**config.mk**
```make
export PLATFORM = asap7
export DESIGN_NAME = serial_subtractor
export DESIGN_NICKNAME = d
export VERILOG_FILES = /design/src/rtl/serial_subtractor_pkg.sv /design/src/rtl/full_subtractor.sv /design/src/rtl/serial_subtractor.sv
export SDC_FILE = /design/constraint.sdc
export NUM_CORES = 1
export LEC_CHECK = 0
export ABC_AREA = 1
export BUFFER_PORTS_ARGS = -buffer_cell BUFx2_ASAP7_75t_R
export CAP_MARGIN = 25
export CORE_MARGIN = 2
export CORE_UTILIZATION = 62
export CORNER = TC
export CTS_CLUSTER_DIAMETER = 20
export DETAILED_ROUTE_END_ITERATION = 12
export GPL_TIMING_DRIVEN = 0
export PLACE_DENSITY = 0.95
export SYNTH_ARGS = -nofsm -noshare
export SYNTH_HDL_FRONTEND = slang
export SYNTH_SLANG_ARGS = --single-unit
```
**constraint.sdc**
```tcl
# times in ps, capacitances in fF
create_clock -name clk -period 292 [get_ports clk]
set_input_delay 58.4 -clock clk [delete_from_list [all_inputs] [get_ports clk]]
set_output_delay 58.4 -clock clk [all_outputs]
set_load 0.5 [all_outputs]
```
**src/rtl/serial_subtractor_pkg.sv**
```systemverilog
// rtl/serial_subtractor_pkg.sv - shared state encoding and defaults for serial_subtractor
package serial_subtractor_pkg;

  typedef enum logic [1:0] {
    SS_IDLE = 2'd0,
    SS_RUN  = 2'd1,
    SS_DONE = 2'd2
  } ss_state_e;

  localparam int SS_WIDTH_DEF = 8;

endpackage

```
**src/rtl/full_subtractor.sv**
```systemverilog
// rtl/full_subtractor.sv - single-bit full subtractor cell (x - y - bi)
module full_subtractor (
  input  logic x,
  input  logic y,
  input  logic bi,
  output logic d,
  output logic bo
);

  // Difference bit and borrow out for one bit position
  always_comb begin
    d  = x ^ y ^ bi;
    bo = (~x & y) | (~(x ^ y) & bi);
  end

endmodule

```
**src/rtl/serial_subtractor.sv**
```systemverilog
// rtl/serial_subtractor.sv - bit-serial a-b, LSB first; optional ovf port via SERIAL_SUBTRACTOR_OVF_EN
module serial_subtractor
  import serial_subtractor_pkg::*;
#(
  parameter int WIDTH = SS_WIDTH_DEF
) (
  input  logic             clk,
  input  logic             rst,
  input  logic             start,
  input  logic [WIDTH-1:0] a,
  input  logic [WIDTH-1:0] b,
  output logic             busy,
  output logic             done,
  output logic [WIDTH-1:0] diff,
  output logic             bout
`ifdef SERIAL_SUBTRACTOR_OVF_EN
  ,
  output logic             ovf
`endif
);

  localparam int CNT_W = $clog2(WIDTH);
  localparam logic [CNT_W-1:0] CNT_LAST = CNT_W'(WIDTH - 1);

  ss_state_e state, state_next;
  logic accept, step, finish;

  logic [WIDTH-1:0] ra, rb;
  // Only WIDTH-1 bits need storing: the last difference bit goes straight to diff.
  logic [WIDTH-2:0] sr;
  logic [WIDTH-1:0] sr_cat;
  logic [CNT_W-1:0] cnt;
  logic             borrow;
  logic             d_bit, borrow_next;

`ifdef SERIAL_SUBTRACTOR_OVF_EN
  // Operand sign bits kept aside because ra/rb are shifted away during RUN.
  logic a_msb, b_msb;
`endif

  full_subtractor u_cell (
    .x  (ra[0]),
    .y  (rb[0]),
    .bi (borrow),
    .d  (d_bit),
    .bo (borrow_next)
  );

  assign sr_cat = {d_bit, sr};
  assign busy   = (state == SS_RUN);
  assign done   = (state == SS_DONE);

  // State register
  always_ff @(posedge clk) begin
    if (rst) begin
      state <= SS_IDLE;
    end else begin
      state <= state_next;
    end
  end

  // Next-state and per-cycle control strobes
  always_comb begin
    state_next = state;
    accept     = 1'b0;
    step       = 1'b0;
    finish     = 1'b0;
    case (state)
      SS_IDLE: begin
        if (start) begin
          accept     = 1'b1;
          state_next = SS_RUN;
        end
      end
      SS_RUN: begin
        step = 1'b1;
        if (cnt == CNT_LAST) begin
          finish     = 1'b1;
          state_next = SS_DONE;
        end
      end
      SS_DONE: begin
        if (start) begin
          accept     = 1'b1;
          state_next = SS_RUN;
        end else begin
          state_next = SS_IDLE;
        end
      end
      default: state_next = SS_IDLE;
    endcase
  end

  // Operand shifters, borrow, counter and result registers
  always_ff @(posedge clk) begin
    if (rst) begin
      ra     <= '0;
      rb     <= '0;
      sr     <= '0;
      cnt    <= '0;
      borrow <= 1'b0;
      diff   <= '0;
      bout   <= 1'b0;
`ifdef SERIAL_SUBTRACTOR_OVF_EN
      a_msb  <= 1'b0;
      b_msb  <= 1'b0;
      ovf    <= 1'b0;
`endif
    end else if (accept) begin
      ra     <= a;
      rb     <= b;
      sr     <= '0;
      cnt    <= '0;
      borrow <= 1'b0;
`ifdef SERIAL_SUBTRACTOR_OVF_EN
      a_msb  <= a[WIDTH-1];
      b_msb  <= b[WIDTH-1];
`endif
    end else if (step) begin
      ra     <= ra >> 1;
      rb     <= rb >> 1;
      borrow <= borrow_next;
      sr     <= sr_cat[WIDTH-1:1];
      if (finish) begin
        diff <= sr_cat;
        bout <= borrow_next;
`ifdef SERIAL_SUBTRACTOR_OVF_EN
        ovf  <= (a_msb != b_msb) & (d_bit != a_msb);
`endif
      end else begin
        cnt <= cnt + CNT_W'(1);
      end
    end
  end

endmodule

```
**asap7_excerpts/config.mk**
```make
# Some lines of asap7/config.mk
# The design's config.mk overrides what is set with ?=.
export DONT_USE_CELLS          = *x1p*_ASAP7* *xp*_ASAP7*
export DONT_USE_CELLS          += SDF* ICG*
export MIN_ROUTING_LAYER       ?= M2
export MIN_CLK_ROUTING_LAYER   ?= M4
export MAX_ROUTING_LAYER       ?= M7
```
**asap7_excerpts/tech.lef**
```lef
# Some lines of asap7/lef/asap7_tech_1x_201209.lef
LAYER M1
  TYPE ROUTING ;
  DIRECTION VERTICAL ;
  PITCH 0.036 ;
  WIDTH 0.018 ;
END M1
LAYER M2
  TYPE ROUTING ;
  DIRECTION HORIZONTAL ;
  WIDTH 0.018 ;
  PITCH 0.045 0.036 ;
END M2
LAYER M3
  TYPE ROUTING ;
  DIRECTION VERTICAL ;
  PITCH 0.036 ;
  WIDTH 0.018 ;
END M3
LAYER M4
  TYPE ROUTING ;
  DIRECTION HORIZONTAL ;
  PITCH 0.048 ;
  WIDTH 0.024 ;
END M4
LAYER M5
  TYPE ROUTING ;
  DIRECTION VERTICAL ;
  PITCH 0.048 ;
  WIDTH 0.024 ;
END M5
LAYER M6
  TYPE ROUTING ;
  DIRECTION HORIZONTAL ;
  PITCH 0.064 ;
  WIDTH 0.032 ;
END M6
LAYER M7
  TYPE ROUTING ;
  DIRECTION VERTICAL ;
  PITCH 0.064 ;
  WIDTH 0.032 ;
  TYPE ROUTING ;
  DIRECTION VERTICAL ;
END M7
# Some lines of asap7/lef/asap7sc7p5t_28_R_1x_220121a.lef
SITE asap7sc7p5t
  CLASS CORE ;
  SIZE 0.054 BY 0.270 ;
END asap7sc7p5t
```
**asap7_excerpts/setRC.tcl**
```tcl
# Some lines of asap7/setRC.tcl
# Resistance in kohm and capacitance in fF, per um of wire. Final timing uses extracted values instead.
set_layer_rc -layer M2 -resistance 4.62311E-02 -capacitance 1.84542E-01
set_layer_rc -layer M3 -resistance 3.63251E-02 -capacitance 1.53955E-01
set_layer_rc -layer M4 -resistance 2.03083E-02 -capacitance 1.89434E-01
set_layer_rc -layer M5 -resistance 1.93005E-02 -capacitance 1.71593E-01
set_layer_rc -layer M6 -resistance 1.18619E-02 -capacitance 1.76146E-01
set_layer_rc -layer M7 -resistance 1.25311E-02 -capacitance 1.47030E-01
set_wire_rc -signal -resistance 3.23151E-02 -capacitance 1.73323E-01
set_wire_rc -clock -resistance 5.13971E-02 -capacitance 1.44549E-01
```
**asap7_excerpts/cells.lib**
```liberty
/* Excerpt of the cell library that the flow read, with its values unchanged. It holds, for a
   selection of cell families, the type with the most instances after synthesis (run 1). Some cells
   of the worst setup path after synthesis (run 1) are included. Some of that path's arcs have their
   delay table, with only the index points near the path's slews and loads. Of an arc's conditions,
   only those that set its delay on the path are kept. All files have the units and conditions of
   the first. Everything else is left out. */
/* asap7/lib/NLDM/asap7sc7p5t_AO_RVT_TT_nldm_211120.lib.gz */
library (asap7sc7p5t_AO_RVT_TT_nldm_211120) {
  delay_model : table_lookup;
  capacitive_load_unit (1,ff);
  leakage_power_unit : "1pW";
  time_unit : "1ps";
  voltage_unit : "1V";
  nom_temperature : 25;
  nom_voltage : 0.7;
  operating_conditions (PVT_0P7V_25C) {
    process : 1;
    temperature : 25;
    voltage : 0.7;
  }
  lu_table_template (delay_template_7x7_x1) {
    variable_1 : input_net_transition;
    variable_2 : total_output_net_capacitance;
  }
  cell (AOI21x1_ASAP7_75t_R) {
    area : 0.11664;
    pin (Y) {
      direction : output;
      function : "(!A1 * !B) + (!A2 * !B)";
      timing () {
        related_pin : "A2";
        timing_sense : negative_unate;
        timing_type : combinational;
        cell_rise (delay_template_7x7_x1) {
          index_1 ("5, 10, 20");
          index_2 ("0.36, 0.72");
          values ( \
            "8.81627, 10.2534", \
            "10.205, 11.6247", \
            "12.4691, 14.1163" \
          );
        }
      }
    }
    pin (A1) {
      direction : input;
      capacitance : 1.11252;
      rise_capacitance : 1.09883;
      fall_capacitance : 1.11252;
    }
    pin (A2) {
      direction : input;
      capacitance : 0.963289;
      rise_capacitance : 0.963289;
      fall_capacitance : 0.962465;
    }
    pin (B) {
      direction : input;
      capacitance : 1.13437;
      rise_capacitance : 1.13437;
      fall_capacitance : 1.1324;
    }
  }
}
/* asap7/lib/NLDM/asap7sc7p5t_INVBUF_RVT_TT_nldm_220122.lib.gz */
library (asap7sc7p5t_INVBUF_RVT_TT_nldm_211120) {
  lu_table_template (delay_template_7x7_x1) {
    variable_1 : input_net_transition;
    variable_2 : total_output_net_capacitance;
  }
  cell (BUFx3_ASAP7_75t_R) {
    area : 0.08748;
    pin (Y) {
      direction : output;
      function : "A";
      timing () {
        related_pin : "A";
        timing_sense : positive_unate;
        timing_type : combinational;
        cell_fall (delay_template_7x7_x1) {
          index_1 ("10, 20, 40");
          index_2 ("5.76, 11.52");
          values ( \
            "24.3236, 30.9962", \
            "27.9728, 34.4761", \
            "34.4179, 41.1153" \
          );
        }
      }
    }
    pin (A) {
      direction : input;
      capacitance : 0.62959;
      rise_capacitance : 0.62959;
      fall_capacitance : 0.629566;
    }
  }
  cell (INVx1_ASAP7_75t_R) {
    area : 0.04374;
    leakage_power () {
      value : 51.1588;
    }
    pin (Y) {
      direction : output;
      function : "!A";
    }
    pin (A) {
      direction : input;
      capacitance : 0.619928;
      rise_capacitance : 0.619928;
      fall_capacitance : 0.619647;
    }
  }
  cell (INVx3_ASAP7_75t_R) {
    area : 0.0729;
    pin (Y) {
      direction : output;
      function : "!A";
      timing () {
        related_pin : "A";
        timing_sense : negative_unate;
        timing_type : combinational;
        cell_rise (delay_template_7x7_x1) {
          index_1 ("10, 20");
          index_2 ("2.88, 5.76, 11.52, 23.04");
          values ( \
            "9.49277, 13.3293, 20.9663, 36.239", \
            "12.6132, 17.0909, 24.6852, 39.9343" \
          );
        }
      }
    }
    pin (A) {
      direction : input;
      capacitance : 1.76686;
      rise_capacitance : 1.76574;
      fall_capacitance : 1.76686;
    }
  }
}
/* asap7/lib/NLDM/asap7sc7p5t_OA_RVT_TT_nldm_211120.lib.gz */
library (asap7sc7p5t_OA_RVT_TT_nldm_211120) {
  lu_table_template (delay_template_7x7_x1) {
    variable_1 : input_net_transition;
    variable_2 : total_output_net_capacitance;
  }
  cell (OAI21x1_ASAP7_75t_R) {
    area : 0.11664;
    leakage_power () {
      value : 140.085;
    }
    pin (Y) {
      direction : output;
      function : "(!A1 * !A2) + (!B)";
      timing () {
        related_pin : "B";
        timing_sense : negative_unate;
        timing_type : combinational;
        when : "(!A1 * A2)";
        cell_fall (delay_template_7x7_x1) {
          index_1 ("10, 20, 40");
          index_2 ("0.72, 1.44");
          values ( \
            "9.81541, 11.8825", \
            "12.418, 15.0063", \
            "15.9785, 19.4435" \
          );
        }
      }
    }
    pin (A1) {
      direction : input;
      capacitance : 1.1124;
      rise_capacitance : 1.1124;
      fall_capacitance : 1.09705;
    }
    pin (A2) {
      direction : input;
      capacitance : 0.952497;
      rise_capacitance : 0.952497;
      fall_capacitance : 0.952422;
    }
    pin (B) {
      direction : input;
      capacitance : 1.25069;
      rise_capacitance : 1.24855;
      fall_capacitance : 1.25069;
    }
  }
}
/* asap7/lib/NLDM/asap7sc7p5t_SEQ_RVT_TT_nldm_220123.lib */
library (asap7sc7p5t_SEQ_RVT_TT_nldm_220123) {
  cell (DFFHQNx1_ASAP7_75t_R) {
    area : 0.2916;
    leakage_power () {
      value : 229.737;
    }
    pin (QN) {
      direction : output;
      function : "IQN";
    }
    pin (CLK) {
      direction : input;
      capacitance : 0.474736;
      rise_capacitance : 0.474467;
      fall_capacitance : 0.474736;
    }
    pin (D) {
      direction : input;
      capacitance : 0.558822;
      rise_capacitance : 0.558822;
      fall_capacitance : 0.555706;
    }
    ff (IQN,IQNN) {
      clocked_on : "CLK";
      next_state : "!D";
    }
  }
}
/* asap7/lib/NLDM/asap7sc7p5t_SIMPLE_RVT_TT_nldm_211120.lib.gz */
library (asap7sc7p5t_SIMPLE_RVT_TT_nldm_211120) {
  lu_table_template (delay_template_7x7_x1) {
    variable_1 : input_net_transition;
    variable_2 : total_output_net_capacitance;
  }
  cell (NAND2x2_ASAP7_75t_R) {
    area : 0.1458;
    pin (Y) {
      direction : output;
      function : "(!A) + (!B)";
      timing () {
        related_pin : "B";
        timing_sense : negative_unate;
        timing_type : combinational;
        cell_fall (delay_template_7x7_x1) {
          index_1 ("20, 40");
          index_2 ("1.44, 2.88, 5.76");
          values ( \
            "10.3667, 13.2746, 17.8812", \
            "13.0418, 17.0663, 23.338" \
          );
        }
      }
    }
    pin (A) {
      direction : input;
      capacitance : 1.92205;
      rise_capacitance : 1.92205;
      fall_capacitance : 1.84754;
    }
    pin (B) {
      direction : input;
      capacitance : 2.03952;
      rise_capacitance : 2.03814;
      fall_capacitance : 2.03952;
    }
  }
}
```
== Cells and area after synthesis (run 1), for the excerpt's cell types ==
{| class="wikitable"
|+ Instances and area
! cell type !! count !! area of all instances (um^2)
|-
| DFFHQNx1 || 38 || 11.081
|-
| INVx1 || 33 || 1.443
|-
| OAI21x1 || 23 || 2.683
|-
| AOI21x1 || 16 || 1.866
|-
| BUFx3 || 3 || 0.262
|-
| INVx3 || 2 || 0.146
|-
| NAND2x2 || 1 || 0.146
|-
| types not in the excerpt (17) || 92 || 11.635
|-
| total || 208 || 29.262
|}

== Slew, load and delay along the worst setup path after synthesis (run 1) ==
OpenSTA, ideal clock, no wires.

* Path kind: register to register
* Launch clock arrival: 0.0 ps

{| class="wikitable"
|+ Arc by arc
! cell type !! pins !! transitions !! input slew (ps) !! output load (fF) !! cell delay (ps) !! arrival at the output (ps)
|-
| DFFHQNx1 || CLK -> QN || rise -> fall || 0.0 || 2.34 || 54.1 || 54.1
|-
| BUFx12f || A -> Y || fall -> fall || 31.2 || 12.29 || 27.6 || 81.7
|-
| INVx3 || A -> Y || fall -> rise || 13.3 || 6.59 || 15.7 || 97.4
|-
| NAND2x2 || B -> Y || rise -> fall || 22.2 || 2.81 || 13.5 || 111.0
|-
| BUFx3 || A -> Y || fall -> fall || 15.6 || 9.61 || 30.8 || 141.7
|-
| NAND2x1 || B -> Y || fall -> rise || 25.9 || 1.25 || 17.4 || 159.2
|-
| OAI21x1 || B -> Y || rise -> fall || 22.6 || 0.96 || 13.8 || 173.0
|-
| AOI21x1 || A2 -> Y || fall -> rise || 14.9 || 0.56 || 12.2 || 185.1
|}

* Arrival: 185.1 ps
* Required time: 270.5 ps
* Setup slack: 85.4 ps

==> Flow_metrics.wiki, run 1 <==
{| class="wikitable"
! Metric !! Value
|-
| Result of the run || finished clean
|-
| Placement Rows || 24
|-
| Fraction of power spent switching nets || 31.0%
|-
| Top fanout value on the critical path || 9
|-
| Dpl ws || between 50 and 60 ps
|-
| DRC marker count from the first detailed-route iteration || 34
|-
| DRT M2 WL || around 200 um
|-
| Routed length on M3 || 219 um
|-
| Fin. Hold Viols || 0
|-
| Pin count of the biggest net entering global routing || 12
|-
| Vias in the first global route || ~1700
|-
| Depth of the worst hold-timing path || 2
|-
| Register cell area after layout || between 10 and 15 um2
|-
| Most common cell after layout, fill and taps aside || DFFHQNx1
|-
| Leading cell types in the layout, fill and taps excluded || DFFHQNx1, BUFx2, INVx1
|-
| Antenna-violating nets left || 0
|-
| Clock latency of the later-clocked register in the worst-skew pair || ~54 ps
|-
| Final worst-path setup slack || about 13 ps
|-
| Die X-Extent || roughly 11 um
|-
| Hold Path Origin || rst
|-
| Crit Reg-Reg Startpoint || state[1]$_SDFFE_PP0P_
|-
| Startpoint-to-endpoint class of the critical path || flip-flop to output pin
|-
| Clock-pin transition on the worst setup and hold timing paths || approximately 37 ps
|-
| HPWL reported at the end of detailed placement || ~360 um
|-
| Proportion of netlist area held by the largest area contributor || between 30% and 40%
|-
| Class of the tightest hold or removal check || input pin to flip-flop
|-
| Tcrit/Tclk final || 95.4%
|-
| M4 WL || a little under 40 um
|-
| Cts bufs inserted || 5
|-
| Wirelength per Cell || 1.64 um
|-
| Required arrival time at the worst endpoint || about 230 ps
|-
| Yosys warns || 1
|-
| Data arrival time of the critical path || 220 ps
|-
| Worst reg2reg path depth || 7
|-
| Startpoint type of the worst setup path || flip-flop
|-
| Terminus of the critical flop-to-flop path || diff[2]$_SDFFE_PP0P_
|-
| Count of pins over their slew limit || 0
|-
| Post-route design area || between 30 and 40 um2
|-
| Clk sink count || 38
|-
| CTS root buffer || BUFx2
|-
| Starting Density || 66.4%
|-
| Area enclosed by the die boundary || ~120 um2
|-
| Post-synth net total || around 230
|-
| Critical path cell sequence || BUFx6f, INVx5, NOR2x2, BUFx6f, BUFx2
|-
| Worst relative slew slack || about three fifths
|-
| H-tree depth || 2
|-
| Dominant cell type by area after synthesis || DFFHQNx1
|-
| Gate Count Post-Synth || between 200 and 250
|-
| Count of distinct cell types in the synthesized netlist || 24
|-
| Main area contributors after synthesis || DFFHQNx1, AOI211x1, OAI21x1, AOI21x1, INVx1
|-
| Die boundary height || between 10 and 15 um
|-
| Max Fclk || approximately 3600 MHz
|-
| Aggregate routed wire length || roughly 480 um
|-
| Type of element capturing the critical path || output pin
|-
| TritonCTS clock tree || built
|-
| Register-to-register path setup slack || approximately 66 ps
|-
| Synth Area per Inst || 0.141 um2
|-
| TNS Setup || 0 ps
|-
| Top-Level Pins || 30
|-
| GRT Residual Overflow || 0
|-
| Remaining routing DRC violations || 0
|-
| Total Power || approximately 0.00031 W
|-
| Part of the total power dissipated in the clock network || between 20 and 25%
|-
| Register share of total power || 55.2%
|-
| Count of buffers from port buffering || 28
|-
| Std-Cell Core Area || ~44 um2
|-
| Sequential element share of the synthesized area || between 30% and 40%
|-
| Final Util || around three quarters
|-
| Endpoint of the worst hold path || diff[4]$_SDFFE_PP0P_
|-
| Total Routing Usage GR || between 5 and 6%
|-
| Slew of the pin with the lowest slew margin || 130 ps
|-
| Static Leak || 25.6 nW
|-
| Clock tree skew after final layout || between 5 and 6 ps
|-
| RD Place Congestion || 0.515
|-
| Comb pwr share || between 20% and 30%
|-
| Vias post-DR || 1823
|-
| Total of fill cells in the finished design || 212
|-
| Global-route wire length before repair || 808 um
|-
| Synth-to-Final Area Change || 14.1%
|-
| Cell type of the slowest stage on the worst timing path || DFFHQNx1
|-
| Number of nets at the end of the flow || around 260
|-
| Routed vias/inst || roughly 6.2
|-
| Largest vdd supply drop || between 3 and 4 mV
|-
| Number of maximum-capacitance violations || 0
|-
| Power spent charging and discharging nets || approximately 0.000096 W
|-
| Top routing layer in use || M5
|-
| Number of search-and-repair iterations in the first detailed-routing pass || 2
|-
| RSZ-0062 raised after global routing || no
|-
| Area used by multi-input combinational logic || 15.0 um2
|-
| Antenna Diode Count || 0
|-
| Flip-flop and latch count after synthesis || 38
|-
| Total internal power || 0.000214 W
|-
| Count of hold buffers inserted by post-cts repair || 0
|-
| Fin crit period || between 200 and 300 ps
|-
| Power per unit of standard cell area || 9270 nW/um2
|-
| Crit path top cell by count || BUFx6f
|-
| Post-place instance area || roughly 33 um2
|-
| Final setup violating endpoints || 0
|-
| Post-Syn Area || 29.3 um2
|-
| Buffer depth of the longest clock path || 2
|-
| Ratio of cells with drive above 1 in the final layout || between 20% and 30%
|-
| Stage delay of the slowest cell on the critical path || about 59 ps
|}
==> cell usage after synthesis <==
cell / count
AND2x4: 1
NAND3x1: 9
BUFx4f: 1
OAI21x1: 23
BUFx2: 3
NOR2x2: 3
NOR2x1: 16
AO21x1: 1
AOI211x1: 20
NAND2x1: 14
AND3x1: 9
INVx3: 2
INVx1: 33
AOI22x1: 1
FAx1: 1
AND2x2: 2
NAND2x2: 1
BUFx12f: 1
BUFx3: 3
AOI21x1: 16
NOR3x1: 5
INVx5: 1
BUFx6f: 4
DFFHQNx1: 38
==> flip-flops by register name, indices dropped and copies added (netlist names) <==
signal	cells
sr	7
bout	1
cnt	3
diff	8
ra	8
state	2
borrow	1
rb	8
==> cell families (layout without fill, tap and decap cells) <==
| logic type | after synthesis | in the layout | synth area share (%) |
|---|---|---|---|
| AO/OA/AOI/OAI | 61 | 61 | 28.3 |
| adder cells (fa/ha/maj) | 1 | 1 | 0.698 |
| buffers and inverters | 48 | 84 | 10.7 |
| flip-flops | 38 | 38 | 37.9 |
| AND/OR/NAND/NOR | 60 | 60 | 22.4 |
==> metrics by stage <==
| step | cells | hold slack [ps] |
|---|---|---|
| 6_report | 292 | 11.8 |
| 5_1_grt | 292 | 9.70 |
| 4_1_cts | 292 | 12.3 |
| 3_5_place_dp | 284 | 58.3 |
| 3_3_place_gp | 284 | 57.6 |
| 2_1_floorplan | 208 | 55.7 |
==> layout make-up <==
class                   instances  area share [%]
inverters                      36            5.07
flip-flops and latches         38            33.2
clock inverters                 1           0.218
well taps                      48            4.19
clock buffers                   6            1.44
plain buffers                  12            4.41
repair buffers                 29            6.38
multi-input cells             122            45.1
==> power groups by stage <==
stage | combinational [W] | sequential (W) | clock, W
4_1_cts | 0.0000637 | 0.000171 | 0.0000757
3_5_place_dp | 0.0000626 | 0.000178 | 0
6_report | 0.0000634 | 0.000171 | 0.0000750
2_1_floorplan | 0.0000525 | 0.000177 | 0
3_3_place_gp | 0.0000618 | 0.000177 | 0
5_1_grt | 0.0000665 | 0.000171 | 0.0000797
==> what timing repair did <==
action | CTS | global route
gates resized for setup | 1 | 0
setup buffers | 1 | 0
endpoints found under the setup margin | 1 | 0
==> routing by layer <==
layer,vias to the layer above,track usage [%]
M1,749,-
M2,956,11.3
M3,94,9.59
M4,24,1.96
M5,0,2.22
M6,0,0
M7,-,0
==> critical path: cells and delay by family (launching register included) <==
family                 cells  cell delay (ps)
flip-flops                 1               59
AND/OR/NAND/NOR            1               23
buffers and inverters      4               84
==> worst max-delay path by stage <==
stage / from / endpoint / slack (ps) / cells past startpoint
final: state[1]$_SDFFE_PP0P_ / busy / 13 / 5
after global routing: state[1]$_SDFFE_PP0P_ / busy / 5 / 5
after CTS: state[1]$_SDFFE_PP0P_ / busy / 11 / 5
after detailed placement: state[1]$_SDFFE_PP0P_ / busy / 57 / 5
after global placement: state[1]$_SDFFE_PP0P_ / busy / 59 / 5
after floorplan: state[0]$_SDFFE_PP0P_ / rb[6]$_SDFFE_PP0P_ / 85 / 7
Note: power is estimated with default switching activity, not from simulation.
==> inputs of run 2 (changes only) <==
- ABC_AREA: 1 -> 0
- CORE_UTILIZATION: 62 -> 57
- PLACE_DENSITY: 0.95 -> 0.93
- clock period: 292 -> 300 ps (I/O delays scaled with it)
==> Flow_metrics.wiki, run 2 <==
{| class="wikitable"
! Metric !! Value
|-
| Result of the run || finished clean
|-
| Fin. Hold Viols || 0 (unchanged)
|-
| Clk sink count || 38 (unchanged)
|-
| Most common cell after layout, fill and taps aside || BUFx2
|-
| Clock-pin transition on the worst setup and hold timing paths || 36 ps (about the same)
|-
| Clock latency of the later-clocked register in the worst-skew pair || 53 ps (about the same)
|-
| Static Leak || 24.8 nW (-3.2%)
|-
| Top fanout value on the critical path || 10 (+1)
|-
| Largest registers || diff (8), ra (8), rb (8)
|-
| Cells resized by post-CTS repair || 0 (-1)
|-
| Fin crit period || around 280 ps
|-
| Tcrit/Tclk final || between 90% and 100%
|-
| Number of nets at the end of the flow || 248 (-6.1%)
|-
| Total internal power || 0.000226 W (+6.0%)
|-
| Sequential element share of the synthesized area || 42.3% (+4.4 points)
|-
| Leading cell types by count after synthesis || DFFHQNx1, INVx1, AOI211x1
|-
| Placement Rows || 24 (unchanged)
|-
| Aggregate routed wire length || 502 um (+4.6%)
|-
| Type of element capturing the critical path || output pin
|-
| Die X-Extent || 10.8 um (-0.81%)
|-
| Number of search-and-repair iterations in the first detailed-routing pass || 4 (+2)
|-
| Share of flip-flops with an asynchronous set or reset || 0% (unchanged)
|-
| Post-synth net total || 212 (-7.0%)
|-
| Vias in the first global route || 1735 (-0.63%)
|-
| M4 WL || 61 um (+56%)
|-
| GRT Residual Overflow || 0 (unchanged)
|-
| Register-to-register path setup slack || 89 ps (+23 ps)
|-
| Clock tree skew after final layout || 4.79 ps (-0.745 ps)
|-
| H-tree depth || 2 (unchanged)
|-
| Number of maximum-capacitance violations || 0 (unchanged)
|-
| Total Routing Usage GR || 5.59% (+0.45 points)
|-
| Ratio of cells with drive above 1 in the final layout || 34.9% (+11 points)
|-
| Worst relative slew slack || 78.2% (+19 points)
|-
| Wirelength per Cell || 1.81 um (+10%)
|-
| RSZ-0062 raised after global routing || no
|-
| Main area contributors after synthesis || DFFHQNx1, AOI211x1, AO32x1, INVx1, OA211x2
|-
| Buffer depth of the longest clock path || 2 (unchanged)
|-
| Routed length on M3 || 231 um (+5.5%)
|-
| Fraction of power spent switching nets || 26.0% (-4.9 points)
|-
| Gate Count Post-Synth || 192 (-7.7%)
|-
| Post-route worst hold slack || 24.1 ps (+12.2 ps)
|-
| Largest vdd supply drop || 1.99 mV (-34%)
|-
| Synth Area per Inst || 0.137 um2 (-2.9%)
|-
| Antenna-violating nets left || 0 (unchanged)
|-
| Dominant cell type by area after synthesis || DFFHQNx1
|-
| Power per unit of standard cell area || 10000 nW/um2 (+8.3%)
|-
| Remaining routing DRC violations || 0 (unchanged)
|-
| Startpoint-to-endpoint class of the critical path || flip-flop to output pin
|-
| Count of buffers from port buffering || 28 (unchanged)
|-
| Slew of the pin with the lowest slew margin || 69.8 ps (-59.9 ps)
|-
| Antenna Diode Count || 0 (unchanged)
|-
| Die boundary height || 10.8 um (-0.81%)
|-
| Routed vias/inst || 6.67 (+6.9%)
|-
| Top-Level Pins || 30 (unchanged)
|-
| Post-Syn Area || 26.2 um2 (-10%)
|-
| DRT M2 WL || 184 um (-5.6%)
|-
| Global-route wire length before repair || 831 um (+2.8%)
|-
| Max Fclk || approximately 3500 MHz
|-
| RD Place Congestion || 0.512 (-0.72%)
|-
| Starting Density || 60.4% (-6.0 points)
|-
| Final Util || 70.3% (-5.4 points)
|-
| Final setup violating endpoints || 0 (unchanged)
|-
| Cts bufs inserted || 5 (unchanged)
|-
| Leading cell types in the layout, fill and taps excluded || BUFx2, DFFHQNx1, INVx1
|-
| Data arrival time of the critical path || 223 ps (+3 ps)
|-
| Pin count of the biggest net entering global routing || 12 (unchanged)
|-
| Final Instance Count excl. Fillers || 277 (-5.1%)
|-
| Std-Cell Core Area || 43.4 um2 (-1.6%)
|-
| Part of the total power dissipated in the clock network || 29.0% (+4.7 points)
|-
| Total Power || 0.000306 W (-1.0%)
|-
| Most frequent cell after synthesis || DFFHQNx1
|-
| Flip-flop and latch count after synthesis || 38 (unchanged)
|-
| Required arrival time at the worst endpoint || 240 ps (+6 ps)
|-
| Count of pins over their slew limit || 0 (unchanged)
|-
| Comb pwr share || 16.7% (-3.8 points)
|-
| HPWL reported at the end of detailed placement || 368 um (+1.2%)
|-
| TNS Setup || 0 ps (unchanged)
|-
| TritonCTS clock tree || built
|-
| Total of fill cells in the finished design || 218 (+2.8%)
|-
| Class of the tightest hold or removal check || input pin to flip-flop
|-
| Count of distinct cell types in the synthesized netlist || 27 (+13%)
|-
| DRC marker count from the first detailed-route iteration || 48 (+41%)
|-
| Proportion of netlist area held by the largest area contributor || 42.3% (+4.4 points)
|-
| Top FF cell, synth || DFFHQNx1
|-
| CTS root buffer || BUFx2
|-
| Power spent charging and discharging nets || 0.0000797 W (-17%)
|-
| Synth-to-Final Area Change || 16.4%
|-
| Area enclosed by the die boundary || 116 um2 (-1.6%)
|-
| Startpoint type of the worst setup path || flip-flop
|-
| Yosys warns || 1 (unchanged)
|-
| Vias post-DR || 1848 (+1.4%)
|-
| Register share of total power || 54.4% (-0.8 points)
|-
| Number of instances in the placed design || 268 (-5.6%)
|}
## run 2: through the flow
step	worst slack, ps	area (um2)
after floorplan	96.1	26.2
after global placement	66.3	29.7
after detailed placement	64.8	29.7
after CTS	16.6	30.5
after global routing	5.66	30.5
final	16.6	30.5
## run 2: what timing repair did
action | in CTS | in global routing
endpoints found under the setup margin | 1 | 0
setup buffers | 1 | 0
hold buffers | 0 | 0
## run 2: area by class of cell
| type | count | area (um2) | area share [%] |
|---|---|---|---|
| sequential | 38 | 11.1 | 36.3 |
| tap | 48 | 1.40 | 4.59 |
| buffer | 16 | 1.49 | 4.88 |
| inverter | 36 | 1.62 | 5.31 |
| timing repair buffer | 29 | 2.13 | 6.98 |
| multi-input combinational | 102 | 12.0 | 39.4 |
| clock buffer | 8 | 0.758 | 2.49 |
## run 2: routing by layer
layer  share of wire (%)  global-route usage (%)
M2                    37                    12.3
M3                    46                    10.3
M4                    12                    2.41
M5                   4.6                    2.29
M6                     0                       0
M7                     0                       0
## run 2: final timing paths
check / startpoint / endpoint / cells past startpoint
max: state[0]$_SDFFE_PP0P_ / done / 4
min: rst / diff[4]$_SDFFE_PP0P_ / 2
max reg2reg: rb[0]$_SDFFE_PP0P_ / sr[6]$_SDFFE_PP0P_ / 4
min reg2reg: sr[0]$_SDFFE_PP0P_ / sr[0]$_SDFFE_PP0P_ / 1
## run 2: worst max-delay path, cell delays in order (launching register included)
cell and delay [ps]:
DFFHQNx1 69, BUFx6f 30, BUFx3 28, AND2x2 24, BUFx2 18
## run 2: logic make-up (layout without fill, tap and decap cells)
kind of cell | after synthesis | in the layout | synth area share, %
AOI/OAI and AO/OA | 58 | 58 | 29.3
adders and majority gates | 1 | 1 | 0.779
buffers and inverters | 52 | 89 | 11.8
DFF | 38 | 38 | 42.3
and+or+nand+nor | 43 | 43 | 15.9
## run 2: power by group through the flow
stage	sequential (W)	combinational [W]	clock [W]
6_report	0.000166	0.0000510	0.0000887
5_1_grt	0.000167	0.0000534	0.0000930
4_1_cts	0.000166	0.0000509	0.0000887
3_5_place_dp	0.000173	0.0000505	0
3_3_place_gp	0.000173	0.0000499	0
2_1_floorplan	0.000172	0.0000420	0
==> inputs of run 3 (changes only) <==
- BUFFER_PORTS_ARGS: -buffer_cell BUFx2_ASAP7_75t_R -> default
- CELL_PAD_IN_SITES_DETAIL_PLACEMENT: default -> 0
- CELL_PAD_IN_SITES_GLOBAL_PLACEMENT: default -> 2
- CORE_UTILIZATION: 57 -> 41
- CTS_CLUSTER_DIAMETER: 20 -> 10
- DONT_BUFFER_PORTS: default -> 1
- PLACE_DENSITY: 0.93 -> 0.92
==> Flow_metrics.wiki, run 3 (synthesis gave the netlist of run 2 again) <==
{| class="wikitable"
! Metric !! Value
|-
| Result of the run || finished clean
|-
| Antenna-violating nets left || 0 (unchanged)
|-
| Std-Cell Core Area || 62.2 um2 (+43%)
|-
| Power per unit of standard cell area || 10200 nW/um2 (+1.5%)
|-
| M4 WL || 41 um (-33%)
|-
| Pin count of the biggest net entering global routing || 14 (+2)
|-
| Post-place instance area || 27.9 um2 (-5.9%)
|-
| Class of the tightest hold or removal check || input pin to flip-flop
|-
| TritonCTS clock tree || built
|-
| Top fanout value on the critical path || 10 (unchanged)
|-
| Startpoint-to-endpoint class of the critical path || flip-flop to output pin
|-
| Placement Rows || 29 (+21%)
|-
| Vias post-DR || 1742 (-5.7%)
|-
| Top-Level Pins || 30 (unchanged)
|-
| DRC marker count from the first detailed-route iteration || 100 (+110%)
|-
| Clock latency of the later-clocked register in the worst-skew pair || 56 ps (+3 ps)
|-
| Leading cell types in the layout, fill and taps excluded || DFFHQNx1, INVx1, AOI211x1
|-
| Static Leak || 21.7 nW (-12%)
|-
| Most common cell after layout, fill and taps aside || DFFHQNx1
|-
| RSZ-0062 raised after global routing || no
|-
| Worst path top cell family by delay || flip-flops
|-
| DRT M2 WL || 221 um (+20%)
|-
| Aggregate routed wire length || 510 um (+1.6%)
|-
| Cells resized by post-CTS repair || 0 (unchanged)
|-
| Critical path cell sequence || INVx2, BUFx3, AND2x2
|-
| Total of fill cells in the finished design || 345 (+58%)
|-
| M3 Resource Use GR || 7.40% (-2.9 points)
|-
| Die X-Extent || 12.0 um (+11%)
|-
| Routed length on M3 || 219 um (-5.2%)
|-
| TNS Setup || 0 ps (unchanged)
|-
| Max Fclk || 3480 MHz (-1.3%)
|-
| GRT Residual Overflow || 0 (unchanged)
|-
| Count of pins over their slew limit || 0 (unchanged)
|-
| Largest vdd supply drop || 2.18 mV (+9.2%)
|-
| Fin. Hold Viols || 0 (unchanged)
|-
| RD Place Congestion || 0.544 (+6.3%)
|-
| Final setup violating endpoints || 0 (unchanged)
|-
| Cell type of the slowest stage on the worst timing path || DFFHQNx1
|-
| Clock tree skew after final layout || 6.72 ps (+1.93 ps)
|-
| Type of element capturing the critical path || output pin
|-
| GRT Max-Usage Layer || M2
|-
| H-tree depth || 2 (unchanged)
|-
| Ratio of cells with drive above 1 in the final layout || 25.5% (-9.4 points)
|-
| Starting Density || 42.2% (-18 points)
|-
| Routed vias/inst || 6.75 (+1.2%)
|-
| Number of search-and-repair iterations in the first detailed-routing pass || 3 (-1)
|-
| CTS root buffer || BUFx2
|-
| Dpl ws || 82.4 ps (+17.6 ps)
|-
| Cts bufs inserted || 5 (unchanged)
|-
| Fin crit period || 287 ps (+3.75 ps)
|-
| Vias in the first global route || 1587 (-8.5%)
|-
| Global-route wire length before repair || 820 um (-1.3%)
|-
| Slew of the pin with the lowest slew margin || 73.0 ps (+3.20 ps)
|-
| M2 Usage GRT || 9.98% (-2.3 points)
|-
| Required arrival time at the worst endpoint || 240 ps (about the same)
|-
| Remaining routing DRC violations || 0 (unchanged)
|-
| Startpoint type of the worst setup path || flip-flop
|-
| Buffers inserted during post-CTS setup optimization || 0 (-1)
|-
| Wirelength per Cell || 1.98 um (+9.1%)
|-
| Data arrival time of the critical path || 227 ps (+4 ps)
|-
| Final Util || 45.9% (-24 points)
|-
| Largest registers || diff (8), ra (8), rb (8)
|-
| Clock-pin transition on the worst setup and hold timing paths || 42 ps (+6 ps)
|-
| Synth-to-Final Area Change || 8.79%
|-
| Clk sink count || 38 (unchanged)
|-
| HPWL reported at the end of detailed placement || 364 um (-1.0%)
|-
| Post-route worst hold slack || 13.3 ps (-10.8 ps)
|-
| Die boundary height || 12.0 um (+11%)
|-
| Stage delay of the slowest cell on the critical path || 80 ps (+11 ps)
|-
| Total buffers and inverters traversed by the critical path || 2 (-1)
|-
| Worst relative slew slack || 77.2% (-1.0 points)
|-
| Buffer depth of the longest clock path || 2 (unchanged)
|-
| Count of buffers from port buffering || 0 (-100%)
|-
| M4 routing resource usage after global routing || 1.70% (-0.71 points)
|-
| Number of maximum-capacitance violations || 0 (unchanged)
|-
| Total Routing Usage GR || 4.32% (-1.3 points)
|-
| Number of nets at the end of the flow || 219 (-12%)
|-
| Final worst-path setup slack || 12.9 ps (-3.75 ps)
|-
| Count of hold buffers inserted by post-cts repair || 0 (unchanged)
|-
| Tcrit/Tclk final || 95.7% (+1.2 points)
|-
| Area enclosed by the die boundary || 144 um2 (+24%)
|-
| Post-route design area || 28.5 um2 (-6.5%)
|-
| Antenna Diode Count || 0 (unchanged)
|}
==> run 3: worst paths after layout <==
path              cells past startpoint             startpoint  slack (ps)                 end
setup reg to reg                      4     rb[0]$_SDFFE_PP0P_          79  sr[6]$_SDFFE_PP0P_
setup / recovery                      3  state[1]$_SDFFE_PP0P_          13                done
hold reg to reg                       1     rb[1]$_SDFFE_PP0P_          56  rb[1]$_SDFFE_PP0P_
hold / removal                        1                   b[7]          13  rb[7]$_SDFFE_PP0P_
==> run 3: report_power, final <==
| part | total (W) | switching [W] | internal (W) |
|---|---|---|---|
| sequential | 0.000166 | 0.00000575 | 0.000160 |
| clock | 0.0000777 | 0.0000558 | 0.0000220 |
| combinational | 0.0000466 | 0.0000240 | 0.0000226 |
==> run 3: stage by stage <==
stage | cells | total power (W)
after floorplan | 192 | 0.000214
after global placement | 250 | 0.000219
after detailed placement | 250 | 0.000220
after CTS | 258 | 0.000291
after global routing | 258 | 0.000299
final | 258 | 0.000291
==> run 3: final cells by class <==
| cell class | count | area, um2 | share of cell area (%) |
|---|---|---|---|
| sequential | 38 | 11.1 | 38.9 |
| clock inverter | 3 | 0.248 | 0.869 |
| multi-input combinational | 102 | 12.0 | 42.2 |
| clock buffer | 5 | 0.365 | 1.28 |
| inverter | 36 | 1.62 | 5.67 |
| tap | 58 | 1.69 | 5.93 |
| buffer | 16 | 1.49 | 5.21 |
==> run 3: layer usage <==
metal,vias to the layer above,part of all wire (%)
M7,-,0
M6,0,0
M5,0,5.5
M4,18,8.0
M3,73,43
M2,959,43
M1,692,-
==> run 3: worst reg2reg max path, delay by kind of cell, from the launching register on <==
kind,cells,stage delay (ps)
flip-flops,1,62
adder cells (fa/ha/maj),1,62
AND/OR/NAND/NOR,1,38
AO/OA/AOI/OAI,1,37
buffers and inverters,1,20
